## src/rtl/clock_uart_pkg.sv

```systemverilog
// Shared types and constants for the clock-to-UART time reporter.
package clock_uart_pkg;

   // Reporter FSM states
   typedef enum logic [2:0] {
      IDLE      = 3'd0,
      SEND      = 3'd1,
      PULSE     = 3'd2,
      WAIT_LOW  = 3'd3,
      WAIT_HIGH = 3'd4
   } state_e;

   localparam logic [7:0] ASCII_ZERO  = 8'h30;
   localparam logic [7:0] ASCII_CR    = 8'h0D;
   localparam logic [7:0] ASCII_LF    = 8'h0A;
   localparam logic [7:0] ASCII_QMARK = 8'h3F;

   localparam int unsigned MSG_LEN_CRLF = 10;
   localparam int unsigned MSG_LEN_BARE = 8;

endpackage

```

## src/rtl/uart_time_reporter_if.sv

```systemverilog
// Byte handshake between the time reporter and uart_tx.
interface uart_time_reporter_if;
   logic [7:0] tx_data;
   logic       tx_send;
   logic       tx_ready;

   modport master (output tx_data, output tx_send, input tx_ready);
   modport slave  (input tx_data, input tx_send, output tx_ready);
endinterface

```

## src/rtl/bcd_digit_to_ascii.sv

```systemverilog
// Converts one BCD nibble to its ASCII digit; non-decimal nibbles become '?'.
module bcd_digit_to_ascii
   import clock_uart_pkg::*;
(
   input  logic [3:0] nibble,
   output logic [7:0] ascii
);

   // Decimal digits offset from '0', anything else flagged as '?'
   always_comb begin
      ascii = ASCII_QMARK;
      if (nibble <= 4'd9) begin
         ascii = ASCII_ZERO + {4'h0, nibble};
      end
   end

endmodule

```

## src/rtl/uart_time_reporter.sv

```systemverilog
// Sends a snapshot of HH:MM:SS (optionally CR LF) to uart_tx, one byte per handshake.
module uart_time_reporter
   import clock_uart_pkg::*;
#(
   parameter bit         ADD_CRLF = 1'b1,
   parameter logic [7:0] SEP_CHAR = 8'h3A
) (
   input  logic                        clk,
   input  logic                        reset_n,
   input  logic                        start,
   input  logic [7:0]                  hours_bcd,
   input  logic [7:0]                  minutes_bcd,
   input  logic [7:0]                  seconds_bcd,
   uart_time_reporter_if.master        tx,
   output logic                        busy,
   output logic                        done
);

   localparam logic [3:0] LAST_IDX = ADD_CRLF ? 4'(MSG_LEN_CRLF - 1) : 4'(MSG_LEN_BARE - 1);

   state_e     state_q;
   logic [3:0] idx_q;
   logic [7:0] snap_h_q, snap_m_q, snap_s_q;
   logic [7:0] tx_data_q;
   logic       tx_send_q;
   logic       busy_q;
   logic       done_q;

   logic [3:0] sel_idx;
   logic [7:0] src_h, src_m, src_s;
   logic [3:0] sel_nibble;
   logic [7:0] sel_ascii;
   logic [7:0] next_byte;

   // Byte to load next: byte 0 from live inputs when starting, else idx+1 from the snapshot
   always_comb begin
      sel_idx    = (state_q == IDLE) ? 4'd0 : idx_q + 4'd1;
      src_h      = (state_q == IDLE) ? hours_bcd   : snap_h_q;
      src_m      = (state_q == IDLE) ? minutes_bcd : snap_m_q;
      src_s      = (state_q == IDLE) ? seconds_bcd : snap_s_q;
      sel_nibble = 4'h0;
      case (sel_idx)
         4'd0:    sel_nibble = src_h[7:4];
         4'd1:    sel_nibble = src_h[3:0];
         4'd3:    sel_nibble = src_m[7:4];
         4'd4:    sel_nibble = src_m[3:0];
         4'd6:    sel_nibble = src_s[7:4];
         4'd7:    sel_nibble = src_s[3:0];
         default: sel_nibble = 4'h0;
      endcase
      next_byte = 8'h00;
      case (sel_idx)
         4'd0, 4'd1, 4'd3, 4'd4, 4'd6, 4'd7: next_byte = sel_ascii;
         4'd2, 4'd5:                         next_byte = SEP_CHAR;
         4'd8:                               next_byte = ASCII_CR;
         4'd9:                               next_byte = ASCII_LF;
         default:                            next_byte = 8'h00;
      endcase
   end

   bcd_digit_to_ascii u_conv (
      .nibble (sel_nibble),
      .ascii  (sel_ascii)
   );

   // Handshake FSM; tx_data only moves when entering SEND so it is stable per byte
   always_ff @(posedge clk or negedge reset_n) begin
      if (!reset_n) begin
         state_q   <= IDLE;
         idx_q     <= 4'd0;
         snap_h_q  <= 8'h00;
         snap_m_q  <= 8'h00;
         snap_s_q  <= 8'h00;
         tx_data_q <= 8'h00;
         tx_send_q <= 1'b0;
         busy_q    <= 1'b0;
         done_q    <= 1'b0;
      end else begin
         done_q <= 1'b0;
         case (state_q)
            IDLE: begin
               // a start coinciding with the done pulse is dropped
               if (start && !done_q) begin
                  snap_h_q  <= hours_bcd;
                  snap_m_q  <= minutes_bcd;
                  snap_s_q  <= seconds_bcd;
                  idx_q     <= 4'd0;
                  tx_data_q <= next_byte;
                  busy_q    <= 1'b1;
                  state_q   <= SEND;
               end
            end
            SEND: begin
               if (tx.tx_ready) begin
                  tx_send_q <= 1'b1;
                  state_q   <= PULSE;
               end
            end
            PULSE: begin
               tx_send_q <= 1'b0;
               state_q   <= WAIT_LOW;
            end
            WAIT_LOW: begin
               if (!tx.tx_ready) begin
                  state_q <= WAIT_HIGH;
               end
            end
            WAIT_HIGH: begin
               if (tx.tx_ready) begin
                  if (idx_q == LAST_IDX) begin
                     done_q  <= 1'b1;
                     busy_q  <= 1'b0;
                     state_q <= IDLE;
                  end else begin
                     idx_q     <= idx_q + 4'd1;
                     tx_data_q <= next_byte;
                     state_q   <= SEND;
                  end
               end
            end
            default: state_q <= IDLE;
         endcase
      end
   end

   assign tx.tx_data = tx_data_q;
   assign tx.tx_send = tx_send_q;
   assign busy       = busy_q;
   assign done       = done_q;

endmodule

```

## src/flat_wrapper.sv

```systemverilog
// flat-port wrapper written by rule: the top's interface ports become plain ports
module uart_time_reporter_flat import clock_uart_pkg::*;
#(
   parameter bit         ADD_CRLF = 1'b1,
   parameter logic [7:0] SEP_CHAR = 8'h3A
)
  (clk, reset_n, start, hours_bcd, minutes_bcd, seconds_bcd, busy, done, tx_tx_data, tx_tx_send, tx_tx_ready);
  uart_time_reporter_if tx_i ();
  input  logic clk;
  input  logic reset_n;
  input  logic start;
  input  logic [7:0] hours_bcd;
  input  logic [7:0] minutes_bcd;
  input  logic [7:0] seconds_bcd;
  output logic busy;
  output logic done;
  output wire logic [$bits(tx_i.tx_data)-1:0] tx_tx_data;
  output wire logic [$bits(tx_i.tx_send)-1:0] tx_tx_send;
  input wire logic [$bits(tx_i.tx_ready)-1:0] tx_tx_ready;
  assign tx_tx_data = tx_i.tx_data;
  assign tx_tx_send = tx_i.tx_send;
  assign tx_i.tx_ready = tx_tx_ready;
  uart_time_reporter #(.ADD_CRLF(ADD_CRLF), .SEP_CHAR(SEP_CHAR)) u_core (.clk(clk), .reset_n(reset_n), .start(start), .hours_bcd(hours_bcd), .minutes_bcd(minutes_bcd), .seconds_bcd(seconds_bcd), .tx(tx_i), .busy(busy), .done(done));
endmodule
```

## config.mk

```make
export PLATFORM = asap7
export DESIGN_NAME = uart_time_reporter_flat
export DESIGN_NICKNAME = d
export VERILOG_FILES = /design/src/rtl/clock_uart_pkg.sv /design/src/rtl/uart_time_reporter_if.sv /design/src/rtl/bcd_digit_to_ascii.sv /design/src/rtl/uart_time_reporter.sv /design/src/flat_wrapper.sv
export SDC_FILE = /design/constraint.sdc
export NUM_CORES = 1
export LEC_CHECK = 0
export ABC_AREA = 1
export BUFFER_PORTS_ARGS = -buffer_cell BUFx4_ASAP7_75t_R
export CELL_PAD_IN_SITES_DETAIL_PLACEMENT = 2
export CELL_PAD_IN_SITES_GLOBAL_PLACEMENT = 2
export CORE_ASPECT_RATIO = 0.6
export CORE_MARGIN = 1
export CORE_UTILIZATION = 41
export CORNER = TC
export DETAILED_ROUTE_END_ITERATION = 6
export GPL_ROUTABILITY_DRIVEN = 1
export GPL_TIMING_DRIVEN = 0
export PLACE_DENSITY_LB_ADDON = 0.1
export SLEW_MARGIN = 15
export SYNTH_ARGS = -nofsm -noshare
export SYNTH_HDL_FRONTEND = slang
export SYNTH_SLANG_ARGS = --single-unit
```

## constraint.sdc

```tcl
# times in ps, capacitances in fF
create_clock -name clk -period 490 [get_ports clk]
set_input_delay 73.5 -clock clk [delete_from_list [all_inputs] [get_ports clk]]
set_output_delay 73.5 -clock clk [all_outputs]
set_load 10 [all_outputs]
```

## asap7_excerpts/config.mk

```make
# Excerpt of asap7/config.mk
# A value set with ?= is a default, which the design's own settings replace.
export DONT_USE_CELLS          = *x1p*_ASAP7* *xp*_ASAP7*
export DONT_USE_CELLS          += SDF* ICG*
export PLACE_DENSITY ?= 0.60
export MIN_ROUTING_LAYER       ?= M2
export MIN_CLK_ROUTING_LAYER   ?= M4
export MAX_ROUTING_LAYER       ?= M7
```

## asap7_excerpts/tech.lef

```lef
# Excerpt of asap7/lef/asap7_tech_1x_201209.lef
LAYER M2
  TYPE ROUTING ;
  DIRECTION HORIZONTAL ;
  WIDTH 0.018 ;
  PITCH 0.045 0.036 ;
END M2
LAYER M3
  TYPE ROUTING ;
  DIRECTION VERTICAL ;
  PITCH 0.036 ;
  WIDTH 0.018 ;
END M3
LAYER M4
  TYPE ROUTING ;
  DIRECTION HORIZONTAL ;
  PITCH 0.048 ;
  WIDTH 0.024 ;
END M4
LAYER M5
  TYPE ROUTING ;
  DIRECTION VERTICAL ;
  PITCH 0.048 ;
  WIDTH 0.024 ;
END M5
LAYER M6
  TYPE ROUTING ;
  DIRECTION HORIZONTAL ;
  PITCH 0.064 ;
  WIDTH 0.032 ;
END M6
LAYER M7
  TYPE ROUTING ;
  DIRECTION VERTICAL ;
  PITCH 0.064 ;
  WIDTH 0.032 ;
  TYPE ROUTING ;
  DIRECTION VERTICAL ;
END M7
# Excerpt of asap7/lef/asap7sc7p5t_28_R_1x_220121a.lef
SITE asap7sc7p5t
  CLASS CORE ;
  SIZE 0.054 BY 0.270 ;
END asap7sc7p5t
```

## asap7_excerpts/setRC.tcl

```tcl
# Excerpt of asap7/setRC.tcl
# kohm/um and fF/um, for estimates until the routed wires are extracted.
set_layer_rc -layer M2 -resistance 4.62311E-02 -capacitance 1.84542E-01
set_layer_rc -layer M3 -resistance 3.63251E-02 -capacitance 1.53955E-01
set_layer_rc -layer M4 -resistance 2.03083E-02 -capacitance 1.89434E-01
set_layer_rc -layer M5 -resistance 1.93005E-02 -capacitance 1.71593E-01
set_layer_rc -layer M6 -resistance 1.18619E-02 -capacitance 1.76146E-01
set_layer_rc -layer M7 -resistance 1.25311E-02 -capacitance 1.47030E-01
set_wire_rc -signal -resistance 3.23151E-02 -capacitance 1.73323E-01
set_wire_rc -clock -resistance 5.13971E-02 -capacitance 1.44549E-01
```

## asap7_excerpts/cells.lib

```liberty
/* Parts of the Liberty data used for synthesis and timing (excerpt, values as in the source).
   Cells: for some kinds of gate, the type with the most instances after synthesis of run 1. It also
   covers part of the worst setup path after synthesis of run 1. Delay tables are given for some
   arcs of that path, cut to the rows and columns near its slews and loads. Units and nominal
   conditions, the same in each file, are given once. Everything else is left out. */
/* asap7/lib/NLDM/asap7sc7p5t_AO_RVT_TT_nldm_211120.lib.gz */
library (asap7sc7p5t_AO_RVT_TT_nldm_211120) {
  delay_model : table_lookup;
  capacitive_load_unit (1,ff);
  leakage_power_unit : "1pW";
  time_unit : "1ps";
  voltage_unit : "1V";
  input_threshold_pct_fall : 50;
  input_threshold_pct_rise : 50;
  nom_temperature : 25;
  nom_voltage : 0.7;
  output_threshold_pct_fall : 50;
  output_threshold_pct_rise : 50;
  slew_lower_threshold_pct_fall : 10;
  slew_lower_threshold_pct_rise : 10;
  slew_upper_threshold_pct_fall : 90;
  slew_upper_threshold_pct_rise : 90;
  operating_conditions (PVT_0P7V_25C) {
    process : 1;
    temperature : 25;
    voltage : 0.7;
  }
  lu_table_template (delay_template_7x7_x1) {
    variable_1 : input_net_transition;
    variable_2 : total_output_net_capacitance;
  }
  cell (AO21x1_ASAP7_75t_R) {
    area : 0.08748;
    leakage_power () {
      value : 121.333;
    }
    pin (Y) {
      direction : output;
      function : "(A1 * A2) + (B)";
    }
    pin (A1) {
      direction : input;
      capacitance : 0.556025;
      rise_capacitance : 0.556025;
      fall_capacitance : 0.547479;
    }
    pin (A2) {
      direction : input;
      capacitance : 0.57002;
      rise_capacitance : 0.57002;
      fall_capacitance : 0.56961;
    }
    pin (B) {
      direction : input;
      capacitance : 0.570737;
      rise_capacitance : 0.56451;
      fall_capacitance : 0.570737;
    }
  }
  cell (AOI21x1_ASAP7_75t_R) {
    area : 0.11664;
    pin (Y) {
      direction : output;
      function : "(!A1 * !B) + (!A2 * !B)";
      timing () {
        related_pin : "A2";
        timing_sense : negative_unate;
        timing_type : combinational;
        cell_rise (delay_template_7x7_x1) {
          index_1 ("10, 20");
          index_2 ("0.36, 0.72");
          values ( \
            "10.205, 11.6247", \
            "12.4691, 14.1163" \
          );
        }
      }
    }
    pin (A1) {
      direction : input;
      capacitance : 1.11252;
      rise_capacitance : 1.09883;
      fall_capacitance : 1.11252;
    }
    pin (A2) {
      direction : input;
      capacitance : 0.963289;
      rise_capacitance : 0.963289;
      fall_capacitance : 0.962465;
    }
    pin (B) {
      direction : input;
      capacitance : 1.13437;
      rise_capacitance : 1.13437;
      fall_capacitance : 1.1324;
    }
  }
}
/* asap7/lib/NLDM/asap7sc7p5t_INVBUF_RVT_TT_nldm_220122.lib.gz */
library (asap7sc7p5t_INVBUF_RVT_TT_nldm_211120) {
  lu_table_template (delay_template_7x7_x1) {
    variable_1 : input_net_transition;
    variable_2 : total_output_net_capacitance;
  }
  cell (BUFx6f_ASAP7_75t_R) {
    area : 0.1458;
    pin (Y) {
      direction : output;
      function : "A";
      timing () {
        related_pin : "A";
        timing_sense : positive_unate;
        timing_type : combinational;
        cell_fall (delay_template_7x7_x1) {
          index_1 ("10, 20, 40");
          index_2 ("5.76, 11.52");
          values ( \
            "19.9362, 23.7036", \
            "23.4789, 27.2467", \
            "29.6023, 33.501" \
          );
        }
      }
    }
    pin (A) {
      direction : input;
      capacitance : 1.20287;
      rise_capacitance : 1.20169;
      fall_capacitance : 1.20287;
    }
  }
}
/* asap7/lib/NLDM/asap7sc7p5t_SEQ_RVT_TT_nldm_220123.lib */
library (asap7sc7p5t_SEQ_RVT_TT_nldm_220123) {
  lu_table_template (delay_template_7x7) {
    variable_1 : input_net_transition;
    variable_2 : total_output_net_capacitance;
  }
  cell (DFFASRHQNx1_ASAP7_75t_R) {
    area : 0.37908;
    leakage_power () {
      value : 288.555;
    }
    pin (QN) {
      direction : output;
      function : "IQN";
      timing () {
        related_pin : "CLK";
        timing_sense : non_unate;
        timing_type : rising_edge;
        cell_fall (delay_template_7x7) {
          index_1 ("5, 10");
          index_2 ("5.76, 11.52");
          values ( \
            "80.6453, 102.26", \
            "82.3745, 103.994" \
          );
        }
      }
    }
    pin (CLK) {
      direction : input;
      capacitance : 0.462899;
      rise_capacitance : 0.462899;
      fall_capacitance : 0.461096;
    }
    pin (D) {
      direction : input;
      capacitance : 0.561679;
      rise_capacitance : 0.561679;
      fall_capacitance : 0.558755;
    }
    pin (RESETN) {
      direction : input;
      capacitance : 0.73979;
      rise_capacitance : 0.73979;
      fall_capacitance : 0.737324;
    }
    pin (SETN) {
      direction : input;
      capacitance : 1.07945;
      rise_capacitance : 1.07724;
      fall_capacitance : 1.07945;
    }
    ff (IQN,IQNN) {
      clear : "!SETN";
      clocked_on : "CLK";
      next_state : "!D";
      preset : "!RESETN";
    }
  }
}
/* asap7/lib/NLDM/asap7sc7p5t_SIMPLE_RVT_TT_nldm_211120.lib.gz */
library (asap7sc7p5t_SIMPLE_RVT_TT_nldm_211120) {
  lu_table_template (delay_template_7x7_x1) {
    variable_1 : input_net_transition;
    variable_2 : total_output_net_capacitance;
  }
  cell (NAND2x1_ASAP7_75t_R) {
    area : 0.08748;
    leakage_power () {
      value : 91.2355;
    }
    pin (Y) {
      direction : output;
      function : "(!A) + (!B)";
    }
    pin (A) {
      direction : input;
      capacitance : 0.990183;
      rise_capacitance : 0.990183;
      fall_capacitance : 0.953971;
    }
    pin (B) {
      direction : input;
      capacitance : 0.990331;
      rise_capacitance : 0.988843;
      fall_capacitance : 0.990331;
    }
  }
  cell (NAND2x2_ASAP7_75t_R) {
    area : 0.1458;
    pin (Y) {
      direction : output;
      function : "(!A) + (!B)";
      timing () {
        related_pin : "A";
        timing_sense : negative_unate;
        timing_type : combinational;
        cell_rise (delay_template_7x7_x1) {
          index_1 ("5, 10, 20");
          index_2 ("2.88, 5.76");
          values ( \
            "13.3441, 19.0595", \
            "14.9962, 20.89", \
            "18.69, 24.5359" \
          );
        }
      }
      timing () {
        related_pin : "B";
        timing_sense : negative_unate;
        timing_type : combinational;
        cell_rise (delay_template_7x7_x1) {
          index_1 ("40, 80, 160");
          index_2 ("2.88, 5.76");
          values ( \
            "22.6464, 30.0821", \
            "30.8978, 40.9095", \
            "42.5444, 56.2274" \
          );
        }
      }
    }
    pin (A) {
      direction : input;
      capacitance : 1.92205;
      rise_capacitance : 1.92205;
      fall_capacitance : 1.84754;
    }
    pin (B) {
      direction : input;
      capacitance : 2.03952;
      rise_capacitance : 2.03814;
      fall_capacitance : 2.03952;
    }
  }
  cell (NOR2x1_ASAP7_75t_R) {
    area : 0.08748;
    leakage_power () {
      value : 82.0628;
    }
    pin (Y) {
      direction : output;
      function : "(!A * !B)";
    }
    pin (A) {
      direction : input;
      capacitance : 1.00136;
      rise_capacitance : 0.963743;
      fall_capacitance : 1.00136;
    }
    pin (B) {
      direction : input;
      capacitance : 1.01718;
      rise_capacitance : 1.01718;
      fall_capacitance : 1.01471;
    }
  }
  cell (NOR2x2_ASAP7_75t_R) {
    area : 0.1458;
    pin (Y) {
      direction : output;
      function : "(!A * !B)";
      timing () {
        related_pin : "B";
        timing_sense : negative_unate;
        timing_type : combinational;
        cell_fall (delay_template_7x7_x1) {
          index_1 ("10, 20, 40");
          index_2 ("5.76, 11.52, 23.04");
          values ( \
            "16.5004, 25.9813, 44.7766", \
            "20.0166, 29.4381, 48.2054", \
            "26.3428, 36.6075, 55.2911" \
          );
        }
      }
    }
    pin (A) {
      direction : input;
      capacitance : 1.93079;
      rise_capacitance : 1.86264;
      fall_capacitance : 1.93079;
    }
    pin (B) {
      direction : input;
      capacitance : 2.05083;
      rise_capacitance : 2.05083;
      fall_capacitance : 2.04352;
    }
  }
  cell (OR3x1_ASAP7_75t_R) {
    area : 0.08748;
    pin (Y) {
      direction : output;
      function : "(A) + (B) + (C)";
      timing () {
        related_pin : "A";
        timing_sense : positive_unate;
        timing_type : combinational;
        cell_fall (delay_template_7x7_x1) {
          index_1 ("10, 20");
          index_2 ("0.72, 1.44");
          values ( \
            "26.7856, 30.3813", \
            "29.6559, 33.2429" \
          );
        }
      }
    }
    pin (A) {
      direction : input;
      capacitance : 0.591509;
      rise_capacitance : 0.591509;
      fall_capacitance : 0.589412;
    }
    pin (B) {
      direction : input;
      capacitance : 0.553062;
      rise_capacitance : 0.541743;
      fall_capacitance : 0.553062;
    }
    pin (C) {
      direction : input;
      capacitance : 0.553348;
      rise_capacitance : 0.540973;
      fall_capacitance : 0.553348;
    }
  }
}
```

Word-level counts from Yosys, hierarchy flattened:

Cells that the tools add are included.

* flip-flop bits (word level): 42
* input port bits: 28
* output and inout bits: 11

* add/sub/neg operators: 2
* $lt $le $gt $ge: 1
* equality and inequality tests: 20
* mux-type cells: 30
* reduce and logical (&&, ||, !) cells: 13

Operator list (count)
* $mux 8: 6
* $pmux 7 s4: 1
* $pmux 4 s6: 1
* $eq 4x3->1 const B: 4
* $mux 4: 4
* $pmux 8 s2: 1
* $pmux 3 s5: 1
* $eq 4x4->1 const B: 3
* $mux 3: 4
* $reduce_and 4->1: 3
* $ne 2x2->1 const B: 5
* $eq 4x2->1 const B: 2
* $mux 1: 8
* $pmux 4 s2: 1
* $add 6x4->7 const A: 1
* $mux 7: 1
* $eq 3x2->1 const B: 2
* $reduce_or 6->1: 1
* $add 4x1->4 const B: 1
* $eq 4x1->1 const B: 1
* $le 4x4->1 const B: 1
* $logic_not 4->1: 1
* $pmux 1 s2: 2
* $reduce_and 2->1: 2
* 8 further kinds: 9

Depth between registers and ports, before layout:

Gate-level depths: netlist of run 1.

* word-level depth: 10
* depth in mapped cells: 11
* gate-level depth less buffers: 10

Cells and area by module:

A second synthesis of run 1 with hierarchy kept.

* cells, all modules: 292
* area total of the unflattened synthesis: 39.658 µm²

Modules (own cells, without submodules)
* uart_time_reporter: times used 1, cells an instance 278, area an instance 38.535 µm², seq. area each 15.921 µm²
* bcd_digit_to_ascii: times used 1, cells an instance 14, area an instance 1.123 µm², seq. area each 0.000 µm²

Least setup slack after synthesis of run 1:

OpenSTA, ideal clock, no wires.

* path type: register to register
* from: register u_core.state_q[1]
* to: register u_core.tx_data_q[1], in the netlist u_core.tx.tx_data[1]
* library setup time: 26.6 ps
* arrival: 274.9 ps
* required time: 463.4 ps
* path slack: 188.6 ps
* cell stages (with the launch flop): 10
* path buffers: 1
* period minus slack after synthesis: 301.4 ps
* cells stage by stage: DFFASRHQNx1 NAND2x2 NOR2x2 BUFx6f OR3x1 AOI21x1 NOR2x1 NAND2x2 NOR2x1 AOI21x1

* longest elaborated chain between the ends: 10
* elaborated cells on any way between the ends: 32
* those cells by class: 1 x add/sub; 1 x order compare; 13 x eq/ne; 11 x mux; 6 x reduce/logical

RTL lines
* start, declared: RTL line uart_time_reporter.sv:21 `state_e state_q;`
* start signal, assigned: RTL line uart_time_reporter.sv:69 `state_q <= IDLE;`
* start signal, assigned: RTL line uart_time_reporter.sv:90 `state_q <= SEND;`
* start signal, assigned: RTL line uart_time_reporter.sv:96 `state_q <= PULSE;`
* $logic_not 3->1
* $mux 4: RTL line uart_time_reporter.sv:37 `sel_idx = (state_q == IDLE) ? 4'd0 : idx_q + 4'd1;`
* $eq 4x3->1, or another cell as far along: RTL line uart_time_reporter.sv:42, uart_time_reporter.sv:52
* $pmux 4 s6: RTL line uart_time_reporter.sv:42 `case (sel_idx)`
* $add 6x4->7 or $le 4x4->1 (tied branches): RTL line bcd_digit_to_ascii.sv:13, bcd_digit_to_ascii.sv:12
* $mux 7: RTL line bcd_digit_to_ascii.sv:12 `if (nibble <= 4'd9) begin`
* $pmux 7 s4: RTL line uart_time_reporter.sv:52 `case (sel_idx)`
* $mux 8: RTL line uart_time_reporter.sv:110 `if (idx_q == LAST_IDX) begin`
* $mux 8: RTL line uart_time_reporter.sv:109 `if (tx.tx_ready) begin`
* $pmux 8 s2: RTL line uart_time_reporter.sv:80 `case (state_q)`
* end signal, assigned: RTL line uart_time_reporter.sv:88 `tx_data_q <= next_byte;`
* end signal, assigned: RTL line uart_time_reporter.sv:116 `tx_data_q <= next_byte;`
* end, declared: RTL line uart_time_reporter.sv:24 `logic [7:0] tx_data_q;`

Parallel ways exist; a longest one is shown, timed or not. The select of a mux whose other input is x is not followed.
A chain may end at the register's enable or synchronous reset.

Worst setup path after layout of run 1:

Ends and elaborated chain as after synthesis.

Use of the excerpt's cells after synthesis of run 1:

Cells by type
* NOR2x1: count 51, total area 4.461 µm²
* DFFASRHQNx1: count 39, total area 14.784 µm²
* AO21x1: count 38, total area 3.324 µm²
* NAND2x1: count 26, total area 2.274 µm²
* AOI21x1: count 12, total area 1.400 µm²
* NAND2x2: count 6, total area 0.875 µm²
* NOR2x2: count 6, total area 0.875 µm²
* OR3x1: count 5, total area 0.437 µm²
* BUFx6f: count 2, total area 0.292 µm²
* other types (23): count 93, total area 8.733 µm²
* total: count 278, total area 37.456 µm²

Cell delays on the worst setup path before layout of run 1:

OpenSTA, ideal clock, no wires.

* path type: register to register
* clock arrival at the launching flip-flop: 0.0 ps

Arc by arc
* DFFASRHQNx1: timing arc CLK -> QN, transitions rise -> fall, slew at the input 0.0 ps, load 6.14 fF, cell delay 80.4 ps
* NAND2x2: timing arc B -> Y, transitions fall -> rise, slew at the input 58.8 ps, load 3.63 fF, cell delay 28.8 ps
* NOR2x2: timing arc B -> Y, transitions rise -> fall, slew at the input 33.0 ps, load 8.85 fF, cell delay 29.5 ps
* BUFx6f: timing arc A -> Y, transitions fall -> fall, slew at the input 39.4 ps, load 8.26 fF, cell delay 31.1 ps
* OR3x1: timing arc A -> Y, transitions fall -> fall, slew at the input 15.0 ps, load 1.11 fF, cell delay 30.2 ps
* AOI21x1: timing arc A1 -> Y, transitions fall -> rise, slew at the input 14.9 ps, load 1.02 fF, cell delay 13.4 ps
* NOR2x1: timing arc B -> Y, transitions rise -> fall, slew at the input 18.9 ps, load 1.85 fF, cell delay 15.9 ps
* NAND2x2: timing arc A -> Y, transitions fall -> rise, slew at the input 19.6 ps, load 2.92 fF, cell delay 18.6 ps
* NOR2x1: timing arc A -> Y, transitions rise -> fall, slew at the input 21.4 ps, load 0.96 fF, cell delay 14.9 ps
* AOI21x1: timing arc A2 -> Y, transitions fall -> rise, slew at the input 14.8 ps, load 0.56 fF, cell delay 12.2 ps

* arrival: 274.9 ps
* required time: 463.4 ps
* path slack: 188.6 ps

==> results of run 1 <==
==> flip-flops by register name, summed over array words and instances (netlist names) <==
signal,cells
u_core.idx_q,4
u_core.tx.tx_send,1
u_core.busy,1
u_core.snap_m_q,8
u_core.snap_s_q,8
u_core.done,1
u_core.state_q,3
u_core.snap_h_q,8
u_core.tx.tx_data,5
==> worst register-to-register path: stages, from the launching register on <==
cell and delay, ps:
DFFASRHQNx1_ASAP7_75t_R 89, NAND3x2_ASAP7_75t_R 42, BUFx6f_ASAP7_75t_R 33, OAI21x1_ASAP7_75t_R 29, OAI21x1_ASAP7_75t_R 31, NOR2x2_ASAP7_75t_R 27, NAND2x2_ASAP7_75t_R 18, NAND2x2_ASAP7_75t_R 18
NAND2x1_ASAP7_75t_R 22, AOI21x1_ASAP7_75t_R 13
==> where the power goes <==
part           switching, uW  total (uW)  internal [uW]
logic                    245         406            161
registers               39.6         192            152
clock network           31.2        62.2           31.0
total                    316         660            343
==> cells by family after synthesis <==
group                     Yosys count
and+or+nand+nor                   125
buffers and inverters              42
DFF                                39
AOI/OAI and AO/OA                  69
other                               2
xor gates and xnor gates            1
==> through the flow <==
stage               util, %  hold slack [ps]  setup WS [ps]  instance area [um2]  std cells
floorplan                 -             52.3            189                 39.2        317
global placement       49.5             58.9            165                 44.4        407
detailed placement     49.5             59.6            162                 44.4        407
CTS                    50.4             33.4            164                 45.3        415
global route           50.4             31.6            151                 45.3        415
finish                 50.4             32.5            164                 45.3        415
==> final cells by class <==
type / instances / area, um2 / share of cell area (%)
tie: 41 / 1.79 / 3.96
sequential: 39 / 14.8 / 32.7
inverter: 29 / 1.36 / 3.00
multi-input combinational: 195 / 19.8 / 43.8
buffer: 13 / 1.40 / 3.09
clock buffer: 8 / 0.860 / 1.90
tap: 54 / 1.57 / 3.48
timing repair buffer: 36 / 3.67 / 8.12
==> per-layer routing <==
layer	vias up	share of wire, %
M1	1014	-
M2	1466	48
M3	92	44
M4	23	6.0
M5	0	2.2
M6	0	0
M7	-	0
==> path summary, 6_finish.rpt <==
check                                     start              endpoint  slack, ps  cells past startpoint
setup reg to reg              u_core.state_q[1]  u_core.tx.tx_data[1]        164                      9
hold reg to reg            u_core.tx.tx_data[3]  u_core.tx.tx_data[3]         59                      1
hold / removal                          reset_n  u_core.tx.tx_data[0]         33                      1
setup / recovery              u_core.state_q[1]  u_core.tx.tx_data[1]        164                      9
max in group asynchronous               reset_n    u_core.snap_h_q[7]        431                      1
min in group clk                 seconds_bcd[6]    u_core.snap_s_q[6]         42                      2
==> synth_stat cells, drive strengths merged <==
master / number / share of area, %
AND2: 11 / 2.6
AO32: 1 / 0.31
INV: 29 / 3.6
NAND3: 6 / 2.9
XOR2: 1 / 0.43
DFFASRHQN: 39 / 39
NAND2: 32 / 8.4
AOI22: 3 / 1.2
AO21: 38 / 8.9
AOI21: 12 / 3.7
AND3: 5 / 1.2
TIEHI: 1 / 0.12
OR3: 5 / 1.2
OA21: 6 / 1.6
OR2: 2 / 0.47
BUF: 13 / 3.7
AO22: 2 / 0.70
AO221: 1 / 0.39
NOR3: 6 / 2.6
NOR2: 57 / 14
TIELO: 1 / 0.12
OAI21: 6 / 1.9
OR5: 1 / 0.31
==> impl_results.html, run 1 <==
<table>
<tr><th>Metric</th><th>Value</th></tr>
<tr><th colspan="2">Critical path</th></tr>
<tr><td>Max FO, Critical Path</td><td>10</td></tr>
<tr><td>Critical path data required time</td><td>542 ps</td></tr>
<tr><td>Buffers &amp; Inverters on Critical Path</td><td>1</td></tr>
<tr><td>Crit path largest cell delay</td><td>89 ps</td></tr>
<tr><td>Critical Path Source Type</td><td>register</td></tr>
<tr><td>Crit path max-delay family</td><td>simple AND/OR/NAND/NOR gates</td></tr>
<tr><td>CP Capture Type</td><td>register</td></tr>
<tr><td>Type of the worst setup path</td><td>register to register</td></tr>
<tr><td>List of cells traversed by the critical path</td><td>NAND3x2 &gt; BUFx6f &gt; OAI21x1 &gt; OAI21x1 &gt; NOR2x2 &gt; NAND2x2 &gt; NAND2x2 &gt; NAND2x1 &gt; AOI21x1</td></tr>
<tr><td>Cell with the largest stage delay on the worst path</td><td>DFFASRHQNx1_ASAP7_75t_R</td></tr>
<tr><td>Crit path DAT</td><td>377 ps</td></tr>
<tr><th colspan="2">Routing</th></tr>
<tr><td>Total M3 wirelength after detailed routing</td><td>362 um</td></tr>
<tr><td>M4 WL post-DR</td><td>49 um</td></tr>
<tr><td>Via count of the routed design</td><td>2595</td></tr>
<tr><td>Post-DR wirelength/cell</td><td>1.98 um</td></tr>
<tr><td>Number of iterations in the first detailed-routing pass</td><td>3</td></tr>
<tr><td>M2 Wirelength</td><td>391 um</td></tr>
<tr><td>Total wire length after detailed routing</td><td>821 um</td></tr>
<tr><td>Ratio of routed vias to standard cells</td><td>6.25</td></tr>
<tr><td>Starting DRT DRC Count</td><td>36</td></tr>
<tr><td>Post-DRT Antenna Nets</td><td>0</td></tr>
<tr><td>Final routed DRC violation total</td><td>0</td></tr>
<tr><th colspan="2">Global route</th></tr>
<tr><td>Tot GR Track Use</td><td>7.97%</td></tr>
<tr><td>M4 Use GR</td><td>2.84%</td></tr>
<tr><td>Total global routing overflow</td><td>0</td></tr>
<tr><td>Pin count of the biggest net entering global routing</td><td>40</td></tr>
<tr><td>Most utilized layer in the global route result</td><td>M2</td></tr>
<tr><td>M3 layer usage reported by global route</td><td>14.8%</td></tr>
<tr><td>Wire length of the first global-routing pass</td><td>1.34 mm</td></tr>
<tr><td>M2 demand-to-capacity share in global routing</td><td>19.5%</td></tr>
<tr><td>Vias in the first global route</td><td>2681</td></tr>
<tr><th colspan="2">Cells and area</th></tr>
<tr><td>Share of final-layout standard cells stronger than drive strength 1</td><td>26.0%</td></tr>
<tr><td>Commonest non-fill, non-tap cells in the layout</td><td>NOR2x1_ASAP7_75t_R (51), BUFx4_ASAP7_75t_R (41), DFFASRHQNx1_ASAP7_75t_R (39), TIEHIx1_ASAP7_75t_R (39), AO21x1_ASAP7_75t_R (38)</td></tr>
<tr><td>Antenna Diode Count</td><td>0</td></tr>
<tr><td>Most common cell after layout, fill and taps aside</td><td>NOR2x1_ASAP7_75t_R</td></tr>
<tr><td>Final-layout fill cell count</td><td>632</td></tr>
<tr><td>Layout net count</td><td>388</td></tr>
<tr><td>Area growth from synthesis to layout</td><td>20.9%</td></tr>
<tr><th colspan="2">Floorplanning</th></tr>
<tr><td>Floorplan core area</td><td>89.8 um2</td></tr>
<tr><td>Die Footprint</td><td>135 um2</td></tr>
<tr><td>Count of standard-cell rows</td><td>27</td></tr>
<tr><td>Initial Util</td><td>41.7%</td></tr>
<tr><td>DIE HEIGHT</td><td>9.40 um</td></tr>
<tr><td>Chip width</td><td>14.3 um</td></tr>
<tr><td># IOs</td><td>39</td></tr>
<tr><th colspan="2">Synth</th></tr>
<tr><td>Compound-gate portion of the synthesized area</td><td>18.7%</td></tr>
<tr><td>Synthesized-area fraction occupied by xor and xnor cells</td><td>0.428%</td></tr>
<tr><td>Fraction of the yosys area taken by sequential cells</td><td>39.5%</td></tr>
<tr><td>Post-synthesis simple-gate area fraction</td><td>33.8%</td></tr>
<tr><td>Total of flip-flops plus latches after synthesis</td><td>39</td></tr>
<tr><td>Yosys warning count</td><td>1</td></tr>
<tr><td>Netlist cell types</td><td>32</td></tr>
<tr><td>Adder-cell share of the synthesized area</td><td>0%</td></tr>
<tr><td>Largest family of logic cells by synthesized area</td><td>simple AND/OR/NAND/NOR gates</td></tr>
<tr><td>Cell area after technology mapping</td><td>37.5 um2</td></tr>
<tr><td>Mean area per synthesized cell</td><td>0.135 um2</td></tr>
<tr><td>Post-Synthesis Cells</td><td>278</td></tr>
<tr><th colspan="2">Timing</th></tr>
<tr><td>Headroom to the max-slew limit</td><td>69.9%</td></tr>
<tr><td>Final setup skew</td><td>2.96 ps</td></tr>
<tr><td>Period Utilization, post-route</td><td>66.4%</td></tr>
<tr><td>Maximum clock rate</td><td>3070 MHz</td></tr>
<tr><td>Number of hold violations in the final report</td><td>0</td></tr>
<tr><td>Slew at the pin closest to its max-slew limit</td><td>96.3 ps</td></tr>
<tr><td>Number of pins exceeding their max-slew limit in the final report</td><td>0</td></tr>
<tr><td>Setup repair after global routing missed its margin</td><td>no</td></tr>
<tr><td>Post-layout min period</td><td>326 ps</td></tr>
<tr><td># setup viols final</td><td>0</td></tr>
<tr><td>Post-route setup TNS</td><td>0 ps</td></tr>
<tr><th colspan="2">Clock tree</th></tr>
<tr><td>Clock net sink count</td><td>39</td></tr>
<tr><td>Count of instances resized after the clock tree is built</td><td>0</td></tr>
<tr><td>TritonCTS clock tree</td><td>built</td></tr>
<tr><td>Number of buffers on the longest clock path</td><td>2</td></tr>
<tr><td>Number of hold buffers added after cts</td><td>0</td></tr>
<tr><td>Number of setup buffers added after CTS</td><td>0</td></tr>
<tr><td>Clock latency at the later pin of the worst-skew pair</td><td>56 ps</td></tr>
<tr><td>Number of CTS-inserted buffers</td><td>5</td></tr>
<tr><td>Clock root buffer master</td><td>BUFx4_ASAP7_75t_R</td></tr>
<tr><td>H-tree Lvls</td><td>2</td></tr>
<tr><td>Reg clk slew, reported paths</td><td>24 ps</td></tr>
<tr><th colspan="2">Outcome</th></tr>
<tr><td>Result of the run</td><td>complete, no violations</td></tr>
<tr><th colspan="2">Min path</th></tr>
<tr><td>Hold Path Class</td><td>primary input to asynchronous set/reset pin</td></tr>
<tr><th colspan="2">Placed design</th></tr>
<tr><td>IO buf count</td><td>36</td></tr>
<tr><td>Sum of net half-perimeters after detailed placement</td><td>645 um</td></tr>
<tr><td>Routability congestion estimate from global placement</td><td>0.520</td></tr>
<tr><th colspan="2">Power and ir drop</th></tr>
<tr><td>Total leakage power</td><td>0.0321 uW</td></tr>
<tr><td>Total Power Consumption</td><td>660 uW</td></tr>
<tr><td>P per Cell Area</td><td>14600 nW/um2</td></tr>
<tr><td>IR drop worst, VDD</td><td>0.00214 V</td></tr>
<tr><th colspan="2">Run</th></tr>
<tr><td>Maximum capacitance violations</td><td>0</td></tr>
</table>
No activity file was read; power rests on OpenSTA's default activity.
==> inputs of run 2 (changes only) <==
--- a/config.mk
+++ b/config.mk
@@ -11,7 +11,7 @@
 export CELL_PAD_IN_SITES_GLOBAL_PLACEMENT = 2
 export CORE_ASPECT_RATIO = 0.6
 export CORE_MARGIN = 1
-export CORE_UTILIZATION = 41
+export CORE_UTILIZATION = 35
 export CORNER = TC
 export DETAILED_ROUTE_END_ITERATION = 6
 export GPL_ROUTABILITY_DRIVEN = 1
==> constraint.sdc (replaced) <==
# times in ps, capacitances in fF
create_clock -name clk -period 290 [get_ports clk]
set_input_delay 43.5 -clock clk [delete_from_list [all_inputs] [get_ports clk]]
set_output_delay 43.5 -clock clk [all_outputs]
set_load 10 [all_outputs]
==> impl_results.html, run 2 (synthesis results as in run 1) <==
<table>
<tr><th>Metric</th><th>Value</th></tr>
<tr><th colspan="2">Routing</th></tr>
<tr><td>Ratio of routed vias to standard cells</td><td>6.12 (-2.2%)</td></tr>
<tr><td>Total wire length after detailed routing</td><td>848 um (+3.3%)</td></tr>
<tr><td>Final routed DRC violation total</td><td>0 (unchanged)</td></tr>
<tr><td>Number of iterations in the first detailed-routing pass</td><td>4 (+1)</td></tr>
<tr><td>Starting DRT DRC Count</td><td>52 (+44%)</td></tr>
<tr><td>M2 Wirelength</td><td>408 um (+4.3%)</td></tr>
<tr><td>Post-DRT Antenna Nets</td><td>0 (unchanged)</td></tr>
<tr><td>Via count of the routed design</td><td>2686 (+3.5%)</td></tr>
<tr><td>Total M3 wirelength after detailed routing</td><td>367 um (+1.4%)</td></tr>
<tr><td>Post-DR wirelength/cell</td><td>1.93 um (-2.4%)</td></tr>
<tr><td>M4 WL post-DR</td><td>53 um (+8.2%)</td></tr>
<tr><th colspan="2">Timing</th></tr>
<tr><td>Setup repair after global routing missed its margin</td><td>yes</td></tr>
<tr><td>Post-layout min period</td><td>289 ps (-36.7 ps)</td></tr>
<tr><td>Fin worst setup slack</td><td>1.17 ps (-163 ps)</td></tr>
<tr><td>Maximum clock rate</td><td>3460 MHz (+13%)</td></tr>
<tr><td>Number of hold violations in the final report</td><td>0 (unchanged)</td></tr>
<tr><td>Headroom to the max-slew limit</td><td>69.8% (-0.13 points)</td></tr>
<tr><td>Number of pins exceeding their max-slew limit in the final report</td><td>0 (unchanged)</td></tr>
<tr><td>Final-layout worst hold slack</td><td>10.5 ps (-22.1 ps)</td></tr>
<tr><td># setup viols final</td><td>0 (unchanged)</td></tr>
<tr><td>Final setup skew</td><td>3.41 ps (+0.450 ps)</td></tr>
<tr><td>Slew at the pin closest to its max-slew limit</td><td>96.8 ps (+0.422 ps)</td></tr>
<tr><td>Period Utilization, post-route</td><td>99.6% (+33 points)</td></tr>
<tr><th colspan="2">Global route</th></tr>
<tr><td>Pin count of the biggest net entering global routing</td><td>40 (unchanged)</td></tr>
<tr><td>Vias in the first global route</td><td>2655 (-0.97%)</td></tr>
<tr><td>Total global routing overflow</td><td>0 (unchanged)</td></tr>
<tr><td>Wire length of the first global-routing pass</td><td>1.35 mm (+0.97%)</td></tr>
<tr><td>Tot GR Track Use</td><td>7.18% (-0.78 points)</td></tr>
<tr><th colspan="2">Critical path</th></tr>
<tr><td>CP Capture Type</td><td>register</td></tr>
<tr><td>List of cells traversed by the critical path</td><td>BUFx6f &gt; NAND2x2 &gt; NOR2x2 &gt; BUFx6f &gt; OR3x1 &gt; AOI21x1 &gt; NOR2x1 &gt; NAND2x2 &gt; NOR2x1 &gt; AOI21x1</td></tr>
<tr><td>Crit path largest cell delay</td><td>62 ps (-27 ps)</td></tr>
<tr><td>Type of the worst setup path</td><td>register to register</td></tr>
<tr><td>Critical Path Source Type</td><td>register</td></tr>
<tr><td>Crit path max-delay family</td><td>simple AND/OR/NAND/NOR gates</td></tr>
<tr><td>Critical path startpoint</td><td>u_core.state_q[0]</td></tr>
<tr><td>Crit path DAT</td><td>329 ps (-49 ps)</td></tr>
<tr><td>Startpoint of the worst-slack reg-to-reg timing path</td><td>u_core.state_q[0]</td></tr>
<tr><td>Cell with the largest stage delay on the worst path</td><td>DFFASRHQNx1_ASAP7_75t_R</td></tr>
<tr><td>Critical path data required time</td><td>330 ps (-212 ps)</td></tr>
<tr><td>Buffers &amp; Inverters on Critical Path</td><td>2 (+1)</td></tr>
<tr><td>Max FO, Critical Path</td><td>10 (unchanged)</td></tr>
<tr><th colspan="2">Floorplanning</th></tr>
<tr><td>Chip width</td><td>15.4 um (+7.1%)</td></tr>
<tr><td>Initial Util</td><td>36.0% (-5.7 points)</td></tr>
<tr><td># IOs</td><td>39 (unchanged)</td></tr>
<tr><td>Floorplan core area</td><td>104 um2 (+16%)</td></tr>
<tr><td>Count of standard-cell rows</td><td>29 (+7.4%)</td></tr>
<tr><td>DIE HEIGHT</td><td>10.0 um (+6.5%)</td></tr>
<tr><td>Die Footprint</td><td>154 um2 (+14%)</td></tr>
<tr><th colspan="2">Cells and area</th></tr>
<tr><td>Most common cell after layout, fill and taps aside</td><td>NOR2x1_ASAP7_75t_R</td></tr>
<tr><td>Share of final-layout standard cells stronger than drive strength 1</td><td>31.8% (+5.7 points)</td></tr>
<tr><td>Area of all sequential standard cells</td><td>14.8 um2 (unchanged)</td></tr>
<tr><td>Layout net count</td><td>408 (+5.2%)</td></tr>
<tr><td>Multi-input combinational cell area</td><td>20.2 um2 (+1.8%)</td></tr>
<tr><td>Antenna Diode Count</td><td>0 (unchanged)</td></tr>
<tr><td>Area growth from synthesis to layout</td><td>27.4%</td></tr>
<tr><td>Commonest non-fill, non-tap cells in the layout</td><td>NOR2x1_ASAP7_75t_R (51), BUFx4_ASAP7_75t_R (41), DFFASRHQNx1_ASAP7_75t_R (39), TIEHIx1_ASAP7_75t_R (39), AO21x1_ASAP7_75t_R (38)</td></tr>
<tr><td>Biggest registers after layout</td><td>u_core.snap_h_q (8), u_core.snap_m_q (8), u_core.snap_s_q (8)</td></tr>
<tr><td>Final-layout fill cell count</td><td>696 (+10%)</td></tr>
<tr><th colspan="2">Placed design</th></tr>
<tr><td>IO buf count</td><td>36 (unchanged)</td></tr>
<tr><td>Sum of net half-perimeters after detailed placement</td><td>635 um (-1.5%)</td></tr>
<tr><td>Routability congestion estimate from global placement</td><td>0.525 (+1.0%)</td></tr>
<tr><td>Worst setup slack before clock tree synthesis</td><td>-38.1 ps (-201 ps)</td></tr>
<tr><th colspan="2">Clock tree</th></tr>
<tr><td>Number of buffers on the longest clock path</td><td>2 (unchanged)</td></tr>
<tr><td>Number of CTS-inserted buffers</td><td>5 (unchanged)</td></tr>
<tr><td>Clock net sink count</td><td>39 (unchanged)</td></tr>
<tr><td>H-tree Lvls</td><td>2 (unchanged)</td></tr>
<tr><td>Clock root buffer master</td><td>BUFx4_ASAP7_75t_R</td></tr>
<tr><td>TritonCTS clock tree</td><td>built</td></tr>
<tr><td>Reg clk slew, reported paths</td><td>25 ps (about the same)</td></tr>
<tr><td>Clock latency at the later pin of the worst-skew pair</td><td>57 ps (+2 ps)</td></tr>
<tr><th colspan="2">Outcome</th></tr>
<tr><td>Result of the run</td><td>complete, no violations</td></tr>
<tr><th colspan="2">Run</th></tr>
<tr><td>Maximum capacitance violations</td><td>0 (unchanged)</td></tr>
<tr><th colspan="2">Power and ir drop</th></tr>
<tr><td>P per Cell Area</td><td>25100 nW/um2 (+72%)</td></tr>
<tr><td>Total leakage power</td><td>0.0357 uW (+11%)</td></tr>
<tr><td>IR drop worst, VDD</td><td>0.00374 V (+75%)</td></tr>
<tr><th colspan="2">Min path</th></tr>
<tr><td>Hold Path Class</td><td>primary input to register</td></tr>
<tr><td>Origin of the worst min-delay path</td><td>seconds_bcd[7]</td></tr>
</table>
==> run 2: cell types whose count changed in the layout (fill, tap and decap cells not counted), moves of 3 or more <==
cell / change
INVx1_ASAP7_75t_R: -4
BUFx3_ASAP7_75t_R: +18
BUFx6f_ASAP7_75t_R: +3
INVx2_ASAP7_75t_R: +4
==> run 2: routing by layer <==
metal	track usage, %	share of wire (%)
M5	1.49	2.1
M4	2.55	6.3
M6	0	0
M2	18.4	48
M7	0	0
M3	12.7	43
==> run 2: stage by stage <==
step	total power, uW	TNS, ps	instance area (um2)	cells	util [%]
2_1_floorplan	907	-27.7	39.2	317	-
3_3_place_gp	1010	-275	44.5	411	42.8
3_5_place_dp	1020	-315	44.5	411	42.8
4_1_cts	1170	0	46.9	432	45.1
5_1_grt	1250	-47.2	47.7	439	45.9
6_report	1200	0	47.7	439	45.9
==> run 2: timing repair <==
action	4_1_cts	5_1_grt
setup endpoints to repair	19	7
cloned	0	1
pin swaps	11	16
hold buffers	0	1
hold endpoints to repair	0	3
setup buffers	13	5
resized for setup	6	8
==> run 2: path summary, 6_finish.rpt <==
check                      cells after the start                    to  slack (ps)
setup reg to reg                              10  u_core.tx.tx_data[1]           1
min in group asynchronous                      2    u_core.snap_h_q[5]          15
setup / recovery                              10  u_core.tx.tx_data[1]           1
hold reg to reg                                1  u_core.tx.tx_data[4]          57
hold / removal                                 2    u_core.snap_s_q[7]          10
max in group asynchronous                      2     u_core.tx.tx_send         245
==> run 2: cell type report <==
| class | count | area share (%) |
|---|---|---|
| buffer | 13 | 2.93 |
| clock buffer | 8 | 1.80 |
| inverter | 29 | 2.99 |
| multi-input combinational | 195 | 42.3 |
| sequential | 39 | 31.0 |
| tap | 58 | 3.54 |
| tie | 41 | 3.76 |
| timing repair buffer | 56 | 11.7 |
==> run 2: worst reg2reg max path, delay by kind of cell, from the launching register on <==
kind                   cells  stage delay [ps]
AOI/OAI and AO/OA          2               28
buffers and inverters      2               55
DFF                        1               62
and+or+nand+nor            6              128
==> run 2: power by group <==
group / leakage, uW / switching (uW) / internal [uW]
sequential: 0.00667 / 54.9 / 257
clock: 0.00104 / 52.1 / 52.3
combinational: 0.0280 / 445 / 335
total: 0.0357 / 553 / 644
==> inputs of run 3 (changes only) <==
--- a/config.mk
+++ b/config.mk
@@ -5,18 +5,19 @@
 export SDC_FILE = /design/constraint.sdc
 export NUM_CORES = 1
 export LEC_CHECK = 0
-export ABC_AREA = 1
 export BUFFER_PORTS_ARGS = -buffer_cell BUFx4_ASAP7_75t_R
+export CAP_MARGIN = 20
 export CELL_PAD_IN_SITES_DETAIL_PLACEMENT = 2
 export CELL_PAD_IN_SITES_GLOBAL_PLACEMENT = 2
 export CORE_ASPECT_RATIO = 0.6
 export CORE_MARGIN = 1
-export CORE_UTILIZATION = 35
+export CORE_UTILIZATION = 34
 export CORNER = TC
 export DETAILED_ROUTE_END_ITERATION = 6
 export GPL_ROUTABILITY_DRIVEN = 1
 export GPL_TIMING_DRIVEN = 0
 export PLACE_DENSITY_LB_ADDON = 0.1
+export SKIP_CTS_REPAIR_TIMING = 1
 export SLEW_MARGIN = 15
 export SYNTH_ARGS = -nofsm -noshare
 export SYNTH_HDL_FRONTEND = slang
==> impl_results.html, run 3 <==
<table>
<tr><th>Metric</th><th>Value</th></tr>
<tr><th colspan="2">Timing</th></tr>
<tr><td>Post-route setup TNS</td><td>0 ps (unchanged)</td></tr>
<tr><td>Period Utilization, post-route</td><td>99.9% (+0.35 points)</td></tr>
<tr><td>Setup repair after global routing missed its margin</td><td>yes</td></tr>
<tr><td>Final setup skew</td><td>3.99 ps (+0.580 ps)</td></tr>
<tr><td># setup viols final</td><td>0 (unchanged)</td></tr>
<tr><td>Number of hold violations in the final report</td><td>0 (unchanged)</td></tr>
<tr><td>Fin worst setup slack</td><td>0.146 ps (-1.02 ps)</td></tr>
<tr><td>Post-layout min period</td><td>290 ps (+1.02 ps)</td></tr>
<tr><td>Headroom to the max-slew limit</td><td>66.5% (-3.3 points)</td></tr>
<tr><td>Number of pins exceeding their max-slew limit in the final report</td><td>0 (unchanged)</td></tr>
<tr><td>Slew at the pin closest to its max-slew limit</td><td>107 ps (+10.5 ps)</td></tr>
<tr><td>Maximum clock rate</td><td>3450 MHz (-0.35%)</td></tr>
<tr><th colspan="2">Placed design</th></tr>
<tr><td>Count of placed standard cells including taps</td><td>375 (-8.8%)</td></tr>
<tr><td>Routability congestion estimate from global placement</td><td>0.536 (+2.1%)</td></tr>
<tr><td>IO buf count</td><td>36 (unchanged)</td></tr>
<tr><td>Worst setup slack before clock tree synthesis</td><td>-22.0 ps (+16.1 ps)</td></tr>
<tr><td>Area after detailed placement</td><td>40.7 um2 (-8.7%)</td></tr>
<tr><td>Sum of net half-perimeters after detailed placement</td><td>587 um (-7.6%)</td></tr>
<tr><th colspan="2">Power and ir drop</th></tr>
<tr><td>IR drop worst, VDD</td><td>0.00357 V (-4.6%)</td></tr>
<tr><td>P per Cell Area</td><td>21400 nW/um2 (-15%)</td></tr>
<tr><td>Total leakage power</td><td>0.0329 uW (-8.1%)</td></tr>
<tr><th colspan="2">Cells and area</th></tr>
<tr><td>Commonest non-fill, non-tap cells in the layout</td><td>BUFx4_ASAP7_75t_R (42), AO21x1_ASAP7_75t_R (41), DFFASRHQNx1_ASAP7_75t_R (39), TIEHIx1_ASAP7_75t_R (39), NOR2x1_ASAP7_75t_R (28)</td></tr>
<tr><td>Multi-input combinational cell area</td><td>16.5 um2 (-18%)</td></tr>
<tr><td>Area of all sequential standard cells</td><td>14.8 um2 (unchanged)</td></tr>
<tr><td>Biggest registers after layout</td><td>u_core.snap_h_q (8), u_core.snap_m_q (8), u_core.snap_s_q (8)</td></tr>
<tr><td>Final-layout fill cell count</td><td>629 (-9.6%)</td></tr>
<tr><td>Most common cell after layout, fill and taps aside</td><td>BUFx4_ASAP7_75t_R</td></tr>
<tr><td>Summed area of non-filler cells in the final layout</td><td>43.6 um2 (-8.6%)</td></tr>
<tr><td>Antenna Diode Count</td><td>0 (unchanged)</td></tr>
<tr><td>Layout net count</td><td>371 (-9.1%)</td></tr>
<tr><td>Number of standard cells in the final layout excluding fillers</td><td>400 (-8.9%)</td></tr>
<tr><td>Share of final-layout standard cells stronger than drive strength 1</td><td>31.1% (-0.65 points)</td></tr>
<tr><td>Area growth from synthesis to layout</td><td>29.7%</td></tr>
<tr><th colspan="2">Critical path</th></tr>
<tr><td>Reg-to-reg critical path endpoint</td><td>u_core.tx.tx_data[0]</td></tr>
<tr><td>Crit path largest cell delay</td><td>74 ps (+12 ps)</td></tr>
<tr><td>Number of cell instances on the worst register-to-register path</td><td>7 (-3)</td></tr>
<tr><td>Type of the worst setup path</td><td>register to register</td></tr>
<tr><td>Cell with the largest stage delay on the worst path</td><td>DFFASRHQNx1_ASAP7_75t_R</td></tr>
<tr><td>Crit path DAT</td><td>331 ps (+2 ps)</td></tr>
<tr><td>Max FO, Critical Path</td><td>6 (-4)</td></tr>
<tr><td>Startpoint of the worst-slack reg-to-reg timing path</td><td>u_core.state_q[2]</td></tr>
<tr><td>Flop-to-flop setup slack</td><td>0.1 ps (about the same)</td></tr>
<tr><td>Critical Path Source Type</td><td>register</td></tr>
<tr><td>List of cells traversed by the critical path</td><td>AND3x4 &gt; BUFx12f &gt; OR3x1 &gt; AO21x1 &gt; AOI21x1 &gt; OA31x2 &gt; OA22x2</td></tr>
<tr><td>Critical path data required time</td><td>331 ps (about the same)</td></tr>
<tr><td>CP Capture Type</td><td>register</td></tr>
<tr><th colspan="2">Run</th></tr>
<tr><td>Maximum capacitance violations</td><td>0 (unchanged)</td></tr>
<tr><th colspan="2">Global route</th></tr>
<tr><td>Tot GR Track Use</td><td>6.68% (-0.51 points)</td></tr>
<tr><td>M4 Use GR</td><td>2.21% (-0.35 points)</td></tr>
<tr><td>Total global routing overflow</td><td>0 (unchanged)</td></tr>
<tr><td>M3 layer usage reported by global route</td><td>11.5% (-1.2 points)</td></tr>
<tr><td>Pin count of the biggest net entering global routing</td><td>40 (unchanged)</td></tr>
<tr><td>M2 demand-to-capacity share in global routing</td><td>17.2% (-1.2 points)</td></tr>
<tr><td>Wire length of the first global-routing pass</td><td>1.23 mm (-9.0%)</td></tr>
<tr><td>Vias in the first global route</td><td>2442 (-8.0%)</td></tr>
<tr><td>Most utilized layer in the global route result</td><td>M2</td></tr>
<tr><th colspan="2">Floorplanning</th></tr>
<tr><td>Chip width</td><td>14.8 um (-3.3%)</td></tr>
<tr><td>Floorplan core area</td><td>96.8 um2 (-7.0%)</td></tr>
<tr><td>Initial Util</td><td>34.8% (-1.2 points)</td></tr>
<tr><td>Die Footprint</td><td>144 um2 (-6.3%)</td></tr>
<tr><td>Count of standard-cell rows</td><td>28 (-3.4%)</td></tr>
<tr><td>DIE HEIGHT</td><td>9.71 um (-3.1%)</td></tr>
<tr><td># IOs</td><td>39 (unchanged)</td></tr>
<tr><th colspan="2">Synth</th></tr>
<tr><td>Post-Synthesis Cells</td><td>244 (-12%)</td></tr>
<tr><td>Netlist cell types</td><td>36 (+13%)</td></tr>
<tr><td>Compound-gate portion of the synthesized area</td><td>21.0% (+2.3 points)</td></tr>
<tr><td>Largest family of logic cells by synthesized area</td><td>simple AND/OR/NAND/NOR gates</td></tr>
<tr><td>Most used DFF post-synth</td><td>DFFASRHQNx1_ASAP7_75t_R</td></tr>
<tr><td>Synthesized-area fraction occupied by xor and xnor cells</td><td>0.953% (+0.53 points)</td></tr>
<tr><td>Largest area contributor in the netlist</td><td>DFFASRHQNx1_ASAP7_75t_R</td></tr>
<tr><td>Adder-cell share of the synthesized area</td><td>0% (unchanged)</td></tr>
<tr><td>Cell with the most instances after synthesis</td><td>AO21x1_ASAP7_75t_R</td></tr>
<tr><td>Total of flip-flops plus latches after synthesis</td><td>39 (unchanged)</td></tr>
<tr><td>Most frequent cells after synthesis</td><td>AO21x1_ASAP7_75t_R (42), DFFASRHQNx1_ASAP7_75t_R (39), NOR2x1_ASAP7_75t_R (28), INVx1_ASAP7_75t_R (23), AND3x1_ASAP7_75t_R (16)</td></tr>
<tr><td>Most area-consuming cells after synthesis</td><td>DFFASRHQNx1_ASAP7_75t_R (44%), AO21x1_ASAP7_75t_R (11%), NOR2x1_ASAP7_75t_R (7.3%)</td></tr>
<tr><td>Mean area per synthesized cell</td><td>0.138 um2 (+2.4%)</td></tr>
<tr><td>Fraction of the yosys area taken by sequential cells</td><td>43.9% (+4.5 points)</td></tr>
<tr><td>Yosys warning count</td><td>1 (unchanged)</td></tr>
<tr><td>Cell area after technology mapping</td><td>33.7 um2 (-10%)</td></tr>
<tr><td>Post-synthesis simple-gate area fraction</td><td>25.0% (-8.9 points)</td></tr>
<tr><td>Share of flip-flops with an asynchronous set or reset</td><td>100% (unchanged)</td></tr>
<tr><td>Fraction of post-synthesis cell area in the top cell type by area</td><td>43.9% (+4.5 points)</td></tr>
<tr><th colspan="2">Routing</th></tr>
<tr><td>Final routed DRC violation total</td><td>0 (unchanged)</td></tr>
<tr><td>Post-DRT Antenna Nets</td><td>0 (unchanged)</td></tr>
<tr><td>Number of iterations in the first detailed-routing pass</td><td>4 (unchanged)</td></tr>
<tr><td>Total wire length after detailed routing</td><td>818 um (-3.5%)</td></tr>
<tr><td>Starting DRT DRC Count</td><td>52 (unchanged)</td></tr>
<tr><td>Via count of the routed design</td><td>2635 (-1.9%)</td></tr>
<tr><td>Post-DR wirelength/cell</td><td>2.05 um (+5.9%)</td></tr>
<tr><td>Ratio of routed vias to standard cells</td><td>6.59 (+7.7%)</td></tr>
<tr><th colspan="2">Clock tree</th></tr>
<tr><td>Number of buffers on the longest clock path</td><td>2 (unchanged)</td></tr>
<tr><td>Reg clk slew, reported paths</td><td>24 ps (about the same)</td></tr>
<tr><td>Clock net sink count</td><td>39 (unchanged)</td></tr>
<tr><td>Clock latency at the later pin of the worst-skew pair</td><td>56 ps (about the same)</td></tr>
<tr><td>Number of CTS-inserted buffers</td><td>5 (unchanged)</td></tr>
<tr><td>TritonCTS clock tree</td><td>built</td></tr>
<tr><td>Clock root buffer master</td><td>BUFx4_ASAP7_75t_R</td></tr>
<tr><td>H-tree Lvls</td><td>2 (unchanged)</td></tr>
<tr><th colspan="2">Min path</th></tr>
<tr><td>Origin of the worst min-delay path</td><td>hours_bcd[3]</td></tr>
<tr><td>Hold Path Class</td><td>primary input to register</td></tr>
<tr><td>Min-Delay Endpoint</td><td>u_core.snap_h_q[3]</td></tr>
<tr><td>Worst Hold Path Cells</td><td>2 (unchanged)</td></tr>
<tr><th colspan="2">Outcome</th></tr>
<tr><td>Result of the run</td><td>complete, no violations</td></tr>
</table>
==> run 3: how the worst max path moves through the flow <==
stage,depth (start not counted),startpoint,slack [ps],to
6_report,7,u_core.state_q[2],0.1,u_core.tx.tx_data[0]
5_1_grt,7,u_core.state_q[2],-5,u_core.tx.tx_data[0]
4_1_cts,8,u_core.state_q[1],-26,u_core.tx.tx_data[0]
3_5_place_dp,8,u_core.state_q[1],-22,u_core.tx.tx_data[0]
3_3_place_gp,6,u_core.state_q[1],-19,u_core.tx.tx_data[0]
2_1_floorplan,8,u_core.state_q[1],2,u_core.tx.tx_data[0]
==> run 3: area by class of cell <==
class                           count  area share (%)
Buffer                             15            3.58
Clock buffer                        8            2.14
Inverter                           25            2.61
Multi-Input combinational cell    162            37.8
Sequential cell                    39            33.9
Tap cell                           56            3.74
Tie cell                           41            4.11
Timing Repair Buffer               54            12.2
==> run 3: stage by stage <==
step | power (uW) | utilization, % | hold slack, ps
6_report | 932 | 45.1 | 11.7
5_1_grt | 968 | 45.1 | 9.61
4_1_cts | 886 | 43.0 | 0.451
3_5_place_dp | 778 | 42.0 | 65.1
3_3_place_gp | 773 | 42.0 | 65.8
2_1_floorplan | 690 | - | 22.3
==> run 3: worst max-delay path: cells and delay by family (launching register included) <==
family	cells	cell delay, ps
simple gates	2	75
flops	1	74
compound gates	4	101
buf+inv	1	21
==> run 3: per-layer routing <==
layer | vias up | wire [um] | share of wire (%)
M1 | 996 | - | -
M2 | 1506 | 398 | 49
M3 | 111 | 345 | 42
M4 | 22 | 52 | 6.4
M5 | 0 | 21 | 2.6
M6 | 0 | 0 | 0
M7 | - | 0 | 0
==> run 3: power breakdown <==
| group | internal [uW] | total, uW | switching, uW |
|---|---|---|---|
| combinational | 253 | 529 | 276 |
| clock | 57.5 | 110 | 52.2 |
| sequential | 247 | 294 | 47.2 |
| total | 557 | 932 | 375 |
==> run 3: logic make-up after synthesis <==
| logic type | after synthesis |
|---|---|
| compound gates | 69 |
| other cells | 2 |
| buf+inv | 43 |
| simple gates | 89 |
| xor+xnor | 2 |
| flops | 39 |
